File: src/rtl/armleocpu_avl_pkg.sv
// Shared types and constants for the Avalon-MM read arbiter.
package armleocpu_avl_pkg;

    localparam int AVL_ADDR_W = 34;
    localparam int AVL_DATA_W = 32;

    localparam logic [1:0] AVL_RESP_OKAY = 2'b00;
    localparam logic [1:0] AVL_RESP_ERR  = 2'b11;

    typedef enum logic [1:0] {
        IDLE      = 2'd0,
        ISSUE     = 2'd1,
        WAIT_DATA = 2'd2
    } state_t;

endpackage

File: src/rtl/armleocpu_rr_select.sv
// Combinational round-robin pick: first asserted request at or above ptr, wrapping modulo N.
module armleocpu_rr_select #(
    parameter int N     = 2,
    parameter int IDX_W = 1
) (
    input  logic [N-1:0]     req,
    input  logic [IDX_W-1:0] ptr,
    output logic [IDX_W-1:0] idx,
    output logic             valid
);

    // Scan from the farthest offset down so the nearest hit to ptr wins.
    always_comb begin
        idx   = '0;
        valid = |req;
        for (int k = N - 1; k >= 0; k--) begin
            if (req[(int'(ptr) + k) % N]) begin
                idx = IDX_W'((int'(ptr) + k) % N);
            end
        end
    end

endmodule

File: src/rtl/armleocpu_avl_read_arbiter.sv
// Round-robin arbiter sharing one Avalon-MM read master between N requesters.
// Optional macro ARMLEOCPU_AVL_ARB_TIMEOUT_EN adds a forced-error timeout in WAIT_DATA.
module armleocpu_avl_read_arbiter
    import armleocpu_avl_pkg::*;
#(
    parameter int N       = 2,
    parameter int TIMEOUT = 255
) (
    input  logic                    clk,
    input  logic                    rst_n,

    input  logic [N-1:0]            req_read,
    input  logic [N*AVL_ADDR_W-1:0] req_address,
    output logic [N-1:0]            req_waitrequest,
    output logic [N-1:0]            req_readdatavalid,
    output logic [AVL_DATA_W-1:0]   req_readdata,
    output logic [1:0]              req_response,

    output logic [AVL_ADDR_W-1:0]   avl_address,
    output logic                    avl_read,
    input  logic                    avl_waitrequest,
    input  logic                    avl_readdatavalid,
    input  logic [AVL_DATA_W-1:0]   avl_readdata,
    input  logic [1:0]              avl_response
);

    localparam int IDX_W = (N > 1) ? $clog2(N) : 1;

    if (N < 1 || N > 8 || TIMEOUT < 1) begin : g_param_check
        $error("armleocpu_avl_read_arbiter: N must be 1..8 and TIMEOUT positive");
    end

    state_t           state, state_nxt;
    logic [IDX_W-1:0] grant;
    logic [IDX_W-1:0] rr_ptr;
    logic [IDX_W-1:0] sel_idx;
    logic             sel_valid;
    logic             timeout_fire;
    logic             deliver;
    logic [IDX_W-1:0] ptr_after_grant;

    armleocpu_rr_select #(
        .N     (N),
        .IDX_W (IDX_W)
    ) u_rr_select (
        .req   (req_read),
        .ptr   (rr_ptr),
        .idx   (sel_idx),
        .valid (sel_valid)
    );

`ifdef ARMLEOCPU_AVL_ARB_TIMEOUT_EN
    localparam int TO_RAW = $clog2(TIMEOUT + 1);
    localparam int TO_W   = (TO_RAW < 8) ? 8 : ((TO_RAW > 16) ? 16 : TO_RAW);

    logic [TO_W-1:0] to_cnt;

    // Held at zero outside WAIT_DATA, so it starts from zero on every entry.
    always_ff @(posedge clk) begin
        if (!rst_n || state != WAIT_DATA) begin
            to_cnt <= '0;
        end else begin
            to_cnt <= to_cnt + 1'b1;
        end
    end

    assign timeout_fire = (state == WAIT_DATA) && !avl_readdatavalid
                          && (to_cnt == TO_W'(TIMEOUT - 1));
`else
    assign timeout_fire = 1'b0;
`endif

    assign deliver         = (state == WAIT_DATA) && (avl_readdatavalid || timeout_fire);
    assign ptr_after_grant = (int'(grant) == N - 1) ? '0 : grant + 1'b1;

    always_comb begin
        state_nxt = state;
        case (state)
            IDLE:      if (sel_valid)        state_nxt = ISSUE;
            ISSUE:     if (!avl_waitrequest) state_nxt = WAIT_DATA;
            WAIT_DATA: if (deliver)          state_nxt = IDLE;
            default:                         state_nxt = IDLE;
        endcase
    end

    always_ff @(posedge clk) begin
        if (!rst_n) begin
            state       <= IDLE;
            grant       <= '0;
            rr_ptr      <= '0;
            avl_address <= '0;
        end else begin
            state <= state_nxt;
            if (state == IDLE && sel_valid) begin
                grant       <= sel_idx;
                avl_address <= req_address[int'(sel_idx)*AVL_ADDR_W +: AVL_ADDR_W];
            end
            if (deliver) begin
                rr_ptr <= ptr_after_grant;
            end
        end
    end

    always_comb begin
        avl_read          = (state == ISSUE);
        req_waitrequest   = '1;
        req_readdatavalid = '0;
        if (state == ISSUE) begin
            req_waitrequest[grant] = avl_waitrequest;
        end
        if (deliver) begin
            req_readdatavalid[grant] = 1'b1;
        end
    end

    // Data and response pass straight through; a timeout substitutes an error beat.
    assign req_readdata = timeout_fire ? '0 : avl_readdata;
    assign req_response = timeout_fire ? AVL_RESP_ERR : avl_response;

endmodule

File: config.mk
export PLATFORM = asap7
export DESIGN_NAME = armleocpu_avl_read_arbiter
export DESIGN_NICKNAME = d
export VERILOG_FILES = /design/src/rtl/armleocpu_avl_pkg.sv /design/src/rtl/armleocpu_rr_select.sv /design/src/rtl/armleocpu_avl_read_arbiter.sv
export SDC_FILE = /design/constraint.sdc
export NUM_CORES = 1
export LEC_CHECK = 0
export BUFFER_PORTS_ARGS = -buffer_cell BUFx4_ASAP7_75t_R
export CORE_UTILIZATION = 41
export CORNER = TC
export DETAILED_ROUTE_END_ITERATION = 8
export GPL_ROUTABILITY_DRIVEN = 1
export PLACE_DENSITY_LB_ADDON = 0.05
export SYNTH_ARGS = -nofsm -noshare
export SYNTH_HDL_FRONTEND = slang
export SYNTH_SLANG_ARGS = --single-unit
File: constraint.sdc
# times in ps, capacitances in fF
create_clock -name clk -period 220 [get_ports clk]
set_clock_uncertainty 15 [all_clocks]
set_input_delay 44 -clock clk [delete_from_list [all_inputs] [get_ports clk]]
set_output_delay 44 -clock clk [all_outputs]
set_load 2 [all_outputs]
# --- After elaboration in Yosys (flattened, before gate mapping) ---
# Index checks and enable logic that the tools add are counted.
op_classes:
  addsub: 2
  multipliers: 1
  n_div: 0
  n_lt_le_gt_ge: 4
  n_eq_ne: 5
  shifts: 1
  n_mux: 16
  bitwise: 3
  reduce_logical: 6
ops:
  columns: ["operator", "count"]
  rows:
  - ["$shiftx 68x8->34", 1]
  - ["$mux 2", 5]
  - ["$mux 1", 9]
  - ["$mul 1x5->6 const B", 1]
  - ["$ne 2x2->1 const B", 3]
  - ["$pmux 2 s3", 1]
  - ["$lt 1x2->1 const B", 2]
  - ["$logic_and 1x1->1", 3]
  - ["$lt 2x3->1 const B", 1]
  - ["$reduce_and 3->1", 1]
  - ["$add 1x1->1 const B", 2]
  - ["$eq 2x1->1 const B", 1]
  - ["$eq 2x2->1 const B", 1]
  - ["$logic_not 2->1", 1]
  - ["$not 2->2", 1]
  - ["$or 2x2->2", 1]
  - ["$reduce_or 2->1", 1]
  - ["$and 1x1->1 const A", 1]
  - ["$demux 1 s1", 1]
  - ["$ge 1x1->1 const B", 1]
word_totals:
  regBits: 38
  latch_bits: 0
  ramBits: 0
  mem_bits_ro: 0
  in_bits: 108
  out_inout_bits: 73
  memories: 0

# --- Depth between registers and ports, before layout ---
# Gate-level depths: netlist (run 1).
depth:
  depth_word: 9
  depth_mapped: 6
  ltp_nobuf: 3

# --- By module ---
# From an unflattened synthesis (run 1), not the netlist that was laid out.
hier_totals:
  cells_unflattened: 286
  hier_area_um2: 32.499
modules_own_cells:
  columns: ["module", "instances", "cells_per_inst", "area_each_um2"]
  rows:
  - ["armleocpu_avl_read_arbiter", 1, 283, 32.236]
  - ["armleocpu_rr_select", 1, 3, 0.262]

# --- Worst setup path after synthesis (run 1) ---
# No wires, ideal clock.
synth_path:
  path_type: "register to register"
  startpoint: "reg state[1]"
  endpoint: "reg avl_address[18]"
  t_arrival_ps: 192.0
  required_ps: 187.6
  setup_slack_ps: -4.4
  path_stages_with_launch: 6
  path_buffers: 2
  period_less_slack_ps: 224.4
  path_cell_list: "DFFHQNx1 > OA211x2 > BUFx6f > BUFx6f > OAI21x1 > OA21x2"
synth_between:
  elab_chain_cells: 2
synth_lines:
  columns: ["item", "line_no", "rtl"]
  rows:
  - ["start: declaration", "armleocpu_avl_read_arbiter.sv:33", "state_t state, state_nxt;"]
  - ["start signal: assignment", "armleocpu_avl_read_arbiter.sv:93", "state <= state_nxt;"]
  - ["$logic_not 2->1", "armleocpu_avl_read_arbiter.sv:94", "if (state == IDLE && sel_valid) begin"]
  - ["$logic_and 1x1->1", "armleocpu_avl_read_arbiter.sv:94", null]
  - ["end signal: assignment", "armleocpu_avl_read_arbiter.sv:96", "avl_address <= req_address[int'(sel_idx)*AVL_ADDR_W +: AVL_ADDR_W];"]
  - ["end: declaration", "armleocpu_avl_read_arbiter.sv:19", "output logic [AVL_ADDR_W-1:0] avl_address,"]
# Every way passes these cells.
# A chain may end at the register's enable or synchronous reset.

# --- Worst setup path after layout (run 1) ---
layout_path:
  startpoint: "reg state[1]"
  endpoint: "out req_readdatavalid[0]"
layout_between:
  elab_chain_cells: 3
layout_lines:
  columns: ["item", "line_no", "rtl"]
  rows:
  - ["$eq 2x2->1", "armleocpu_avl_read_arbiter.sv:73", "assign deliver = (state == WAIT_DATA) && (avl_readdatavalid || timeout_fire);"]
  - ["$logic_and 1x1->1", "armleocpu_avl_read_arbiter.sv:73", null]
  - ["$mux 2", "armleocpu_avl_read_arbiter.sv:111", "if (deliver) begin"]
  - ["end: declaration", "armleocpu_avl_read_arbiter.sv:15", "output logic [N-1:0] req_readdatavalid,"]
# Every way passes these cells.

==> results of run 1 <==
## sequential cells by signal, indices dropped and copies added, names as in the netlist
register and cells:
avl_address 34, state 2, grant 1, rr_ptr 1
## per-layer routing
metal / share of wire / vias to the layer above / GRT usage
M6: 0 / 0 / 0.00142
M2: 0.40 / 1542 / 0.168
M3: 0.42 / 189 / 0.138
M5: 0.075 / 6 / 0.0406
M1: - / 1206 / -
M4: 0.10 / 124 / 0.0386
M7: 0 / - / 0
## Yosys cell counts (all sizes together), types with 2 or more instances
| cell | count | area (µm²) |
|---|---|---|
| NOR2 | 2 | 0.175 |
| AND2 | 2 | 0.175 |
| INV | 41 | 1.79 |
| NAND2 | 37 | 3.24 |
| OA21 | 105 | 10.7 |
| AND4 | 2 | 0.204 |
| AND3 | 3 | 0.262 |
| DFFHQN | 38 | 11.1 |
| OAI21 | 34 | 3.97 |
| BUF | 60 | 5.25 |
## cell type report
cell class | count | area [µm²] | share of cell area
Multi-Input combinational cell | 188 | 19.3 | 0.373
Timing Repair Buffer | 141 | 16.8 | 0.324
Sequential cell | 38 | 11.1 | 0.214
Tap cell | 70 | 2.04 | 0.0394
Inverter | 41 | 1.82 | 0.0352
Clock buffer | 8 | 0.758 | 0.0146
## power by group
group          internal (mW)  switching, mW  total (mW)
clock network         0.0548         0.0699       0.125
logic                  0.183          0.123       0.306
registers              0.236        0.00693       0.243
## critical path, stage by stage, from the launching register on
cell and delay (ps):
DFFHQNx1 60, BUFx3 28, OR3x1 35, NOR2x1 14, BUFx4f 19
## how the worst max path moves through the flow
stage                                     start                            to  slack [ps]  cells past startpoint
after floorplan           state[1]$_SDFFE_PN0P_  avl_address[18]$_SDFFE_PN0P_        -0.5                      5
after global placement              req_read[0]  avl_address[10]$_SDFFE_PN0P_          -4                      5
after detailed placement            req_read[0]   avl_address[3]$_SDFFE_PN0P_          -6                      5
after CTS                 state[1]$_SDFFE_PN0P_          req_readdatavalid[1]         -51                      4
after global routing      state[1]$_SDFFE_PN0P_          req_readdatavalid[0]         -57                      4
final                     state[1]$_SDFFE_PN0P_          req_readdatavalid[0]         -51                      4
## metrics by stage
stage                     cell area [µm²]  hold slack (ps)  std cells   util  total power, mW
after floorplan                      37.6             46.2        327      -            0.452
after global placement               47.6             57.8        462  0.531            0.515
after detailed placement             47.6             58.2        462  0.531            0.515
after CTS                            49.2             11.9        473  0.548            0.640
after global routing                 51.8             9.01        486  0.577            0.695
final                                51.8             13.5        486  0.577            0.674
## what timing repair did
item | in CTS | in global routing
cloned | 1 | 7
resized for setup | 12 | 17
setup buffers | 2 | 7
endpoints found under the setup margin | 17 | 41
pin swaps | 20 | 5
## cell usage in the layout (no fill, tap or decap), drive strengths merged
cell	Yosys	layout
BUF	60	149
OA21	105	105
INV	41	41
DFFHQN	38	38
NAND2	37	37
OAI21	34	34
AND3	3	3
AND2	2	2
AND4	2	2
NOR2	2	2
OR3	1	1
OA211	1	1
AOI211	1	1
## cells by family after synthesis
logic type | after synthesis
flops | 38
compound gates | 141
simple gates | 47
buf+inv | 101
==> metrics.txt, run 1 <==
final hold vios=0; total of max-cap violations=0; Yosys Warn Count=1; simple-gate portion of the synthesized area=0.111; # setup viols final=40; synthesized cell area=37.2 µm²; hpwl dp=614 µm; Synth async-reset ratio=0; die width=11.5 µm; DRT M2 WL=362 µm; Compound-Gate Fraction of Synth Area=0.402; Worst setup EP type=output port; clock buffer depth=2; DR vias/cell=6.31; Worst EP arrival=212 ps; pin slew with the least headroom to its limit=95.9 ps; Hold Path Stages=3; Yosys reg bits=38; worst r2r dst=avl_address[28]$_SDFFE_PN0P_; XOR/XNOR Fraction of Synth Area=0; dpl ws=-6.04 ps; Critical Path Start Type=flop; Clock Tree Root=BUFx2; CTS buffer count=5; # rows=35; routed wire length=909 µm; M4 WL post-DR=95 µm; Clock Pin Slew Worst Setup and Hold Paths=37 ps; final slew viol count=0; HP Start=req_address[4]; Antenna Cells=0; WHS Endpoint=avl_address[4]$_SDFFE_PN0P_; die footprint=133 µm²; FILL cells=518; hold-fix buffers at CTS=0; Yosys cell types=17; slew margin rel.=0.700; kind of critical path=flop to output port; CP Max Fanout=6; Leakage=50.9 nW; fraction of layout cells with a size suffix above 1=0.630; status=finished with violations; max frequency=3.69 GHz; maximum vdd drop=0.00310 V; first-pass GRT wire length=1350 µm; Final min period=271 ps; largest family of logic cells by synthesized area=compound AO/OA/AOI/OAI gates; IO Pins=181; R2R cell count=5; Initial Util=0.415; Core Area=89.8 µm²; Iter 0 DRT Violations=33; Synth Net Count=435; final RePlAce weighted congestion=0.508; Setup WS post-layout=-50.8 ps; Wirelength per Cell=1.87 µm; P per Cell Area=13000 nW/µm²; chip height=11.5 µm; Primary FF master, synth=DFFHQNx1; sequential area share after synthesis=0.298; HP Class=primary input to flop; Required @ worst endpoint=161 ps; Global Route Usage Sum=0.0779; syn avg cell area=0.114 µm²; Synth Instances=327; M3 WL post-DR=382 µm; CTS tree=built; largest net degree at the start of global routing=39; DRT Pass-1 Iters=2; setup slack, reg-to-reg=-36 ps; Setup TNS=-1134 ps; final period utilization=1.23; clk sinks=38; Worst-Skew Late Latency=54 ps; RR Startpoint=state[0]$_SDFFE_PN0P_; htree depth=2; area delta synth->final=39.2%; Congestion Overflow GR=0; I/O Buffers=112; post-synthesis adder-cell area fraction=0; Nets=523; antenna-violating nets left=0; vias in the first global route=2986; via count=3067; failing checks=negative setup slack; DRC viols=0; RSZ-0062 raised after global routing=yes
(Power assumes the default switching activity.)
==> inputs of run 2 (changes only) <==
--- a/config.mk
+++ b/config.mk
@@ -5,7 +5,7 @@
 export SDC_FILE = /design/constraint.sdc
 export NUM_CORES = 1
 export LEC_CHECK = 0
-export BUFFER_PORTS_ARGS = -buffer_cell BUFx4_ASAP7_75t_R
+export BUFFER_PORTS_ARGS = -buffer_cell BUFx2_ASAP7_75t_R
 export CORE_UTILIZATION = 41
 export CORNER = TC
 export DETAILED_ROUTE_END_ITERATION = 8
==> metrics.txt, run 2 (synthesized netlist as in run 1, its figures left out) <==
DRC viols=0 (unchanged); Leakage=44.7 nW (was 50.9 nW); CTS tree=built (unchanged); Wirelength per Cell=1.81 µm (was 1.87 µm); DRT M2 WL=356 µm (was 362 µm); CTS buffer count=5 (unchanged); Final Instance Area=48.7 µm² (was 51.8 µm²); most frequent CP cell=BUFx3; IO Pins=181 (unchanged); Worst setup EP type=output port (unchanged); # setup viols final=21 (was 40); chip height=11.5 µm (unchanged); post-layout util=0.543 (was 0.577); clk sinks=38 (unchanged); P per Cell Area=13100 nW/µm² (was 13000 nW/µm²); I/O Buffers=112 (unchanged); final RePlAce weighted congestion=0.506 (was 0.508); Worst-Skew Late Latency=53 ps (was 54 ps); most frequent cells in the layout=BUFx2 (113), OA21x2 (105), INVx1 (40) (was BUFx4 (107), OA21x2 (105), INVx1 (39)); slew margin rel.=0.793 (was 0.700); Congestion Overflow GR=0 (unchanged); Critical Path Start Type=flop (unchanged); htree depth=2 (unchanged); max frequency=3.68 GHz (was 3.69 GHz); area delta synth->final=30.9% (was 39.2%); delay-heaviest family, CP=flip-flops (unchanged); pin slew with the least headroom to its limit=66.2 ps (was 95.9 ps); Global Route Usage Sum=0.0767 (was 0.0779); commonest non-fill, non-tap cell in the layout=BUFx2 (was BUFx4); DRT Pass-1 Iters=2 (unchanged); M4 WL post-DR=92 µm (was 95 µm); WHS=6.75 ps (was 13.5 ps); P_int=443 µW (was 474 µW); routed wire length=890 µm (was 909 µm); via count=3073 (was 3067); Logic pwr share=0.428 (was 0.454); Nets=530 (was 523); Required @ worst endpoint=161 ps (about the same); critical path, cell by cell=BUFx3 -> INVx3 -> OR3x1 -> NOR2x1 -> BUFx3 (was BUFx3 -> OR3x1 -> NOR2x1 -> BUFx4f); FILL cells=540 (was 518); Psw=197 µW (was 200 µW); M3 WL post-DR=372 µm (was 382 µm); status=finished with violations (unchanged); Worst EP arrival=213 ps (was 212 ps); failing checks=negative setup slack (unchanged); die footprint=133 µm² (unchanged); hpwl dp=634 µm (was 614 µm); Iter 0 DRT Violations=70 (was 33); antenna-violating nets left=0 (unchanged); Clock Tree Root=BUFx2 (unchanged); CP Max Fanout=3 (was 6); Regs by FF count=avl_address x34, state x2 (unchanged); Multi-input gate area=19.3 µm² (about the same); Core Area=89.8 µm² (unchanged); Clock Pin Slew Worst Setup and Hold Paths=36 ps (was 37 ps); Setup WS post-layout=-51.9 ps (was -50.8 ps); Sequential Power Share=0.379 (was 0.361); die width=11.5 µm (unchanged); maximum vdd drop=0.00370 V (was 0.00310 V); Cell Area, Placed=45.1 µm² (was 47.6 µm²); Initial Util=0.415 (unchanged); total of max-cap violations=0 (unchanged); max reg flops=34 (unchanged); # rows=35 (unchanged); fraction of layout cells with a size suffix above 1=0.629 (was 0.630); proportion of power drawn by the clock network=0.193 (was 0.185); final period utilization=1.24 (was 1.23); HP Class=primary input to flop (unchanged); RSZ-0062 raised after global routing=yes (unchanged); worst path bufs/invs=3 (was 2); slowest stage cell, crit path=DFFHQNx1 (unchanged); crit-path max cell delay=61 ps (was 60 ps); first-pass GRT wire length=1340 µm (was 1350 µm); clock buffer depth=2 (unchanged); Antenna Cells=0 (unchanged); sw frac=0.308 (was 0.296); total power draw=640 µW (was 674 µW); Final min period=272 ps (was 271 ps); final slew viol count=0 (unchanged); final hold vios=0 (unchanged); Storage cell area=11.1 µm² (unchanged); kind of critical path=flop to output port (unchanged); vias in the first global route=2999 (was 2986); largest net degree at the start of global routing=36 (was 39); Most flops, register=avl_address (unchanged); DR vias/cell=6.23 (was 6.31)
[run 2: metrics by stage]
step / worst slack, ps / instances / TNS [ps]
finish: -51.9 / 493 / -269
floorplan: -0.485 / 327 / -5.98
global route: -60.7 / 493 / -424
detailed placement: -1.75 / 473 / -6.84
CTS: -54.5 / 484 / -240
global placement: 0.955 / 473 / 0
[run 2: worst register-to-register path, delay by kind of cell, from the launching register on]
family,cells,stage delay [ps]
flops,1,59
buf+inv,2,53
compound gates,3,88
[run 2: path summary, 6_finish.rpt]
path | startpoint | to | slack (ps) | cells past startpoint
setup reg to reg | state[1]$_SDFFE_PN0P_ | avl_address[28]$_SDFFE_PN0P_ | -5 | 5
setup / recovery | state[0]$_SDFFE_PN0P_ | req_readdatavalid[0] | -52 | 5
hold / removal | req_address[24] | avl_address[24]$_SDFFE_PN0P_ | 7 | 3
hold reg to reg | rr_ptr$_SDFFE_PN0P_ | rr_ptr$_SDFFE_PN0P_ | 58 | 2
[run 2: metal layers]
layer / track usage / share of wire / up-vias
M1: - / - / 1220
M2: 0.169 / 0.40 / 1545
M3: 0.132 / 0.42 / 176
M4: 0.0395 / 0.10 / 126
M5: 0.0396 / 0.076 / 6
M6: 0.00142 / 0 / 0
M7: 0 / 0 / -
[run 2: power groups by stage]
stage | sequential [mW] | clock, mW | combinational [mW]
6_report | 0.243 | 0.123 | 0.274
5_1_grt | 0.244 | 0.132 | 0.287
4_1_cts | 0.243 | 0.126 | 0.241
3_5_place_dp | 0.252 | 0 | 0.238
3_3_place_gp | 0.252 | 0 | 0.238
2_1_floorplan | 0.252 | 0 | 0.199
[run 2: repair_timing]
action | 4_1_cts | 5_1_grt
setup buffers | 3 | 4
pin swaps | 2 | 4
hold endpoints to repair | 0 | 0
cloned | 0 | 5
setup endpoints to repair | 5 | 30
gates resized for setup | 9 | 26
hold buffers | 0 | 0
[run 2: layout make-up]
cell class                 instances  share of cell area
inverter                          41              0.0374
clock buffer                       8              0.0156
multi-input combinational        188               0.396
sequential                        38               0.227
timing repair buffer             148               0.282
tap                               70              0.0419
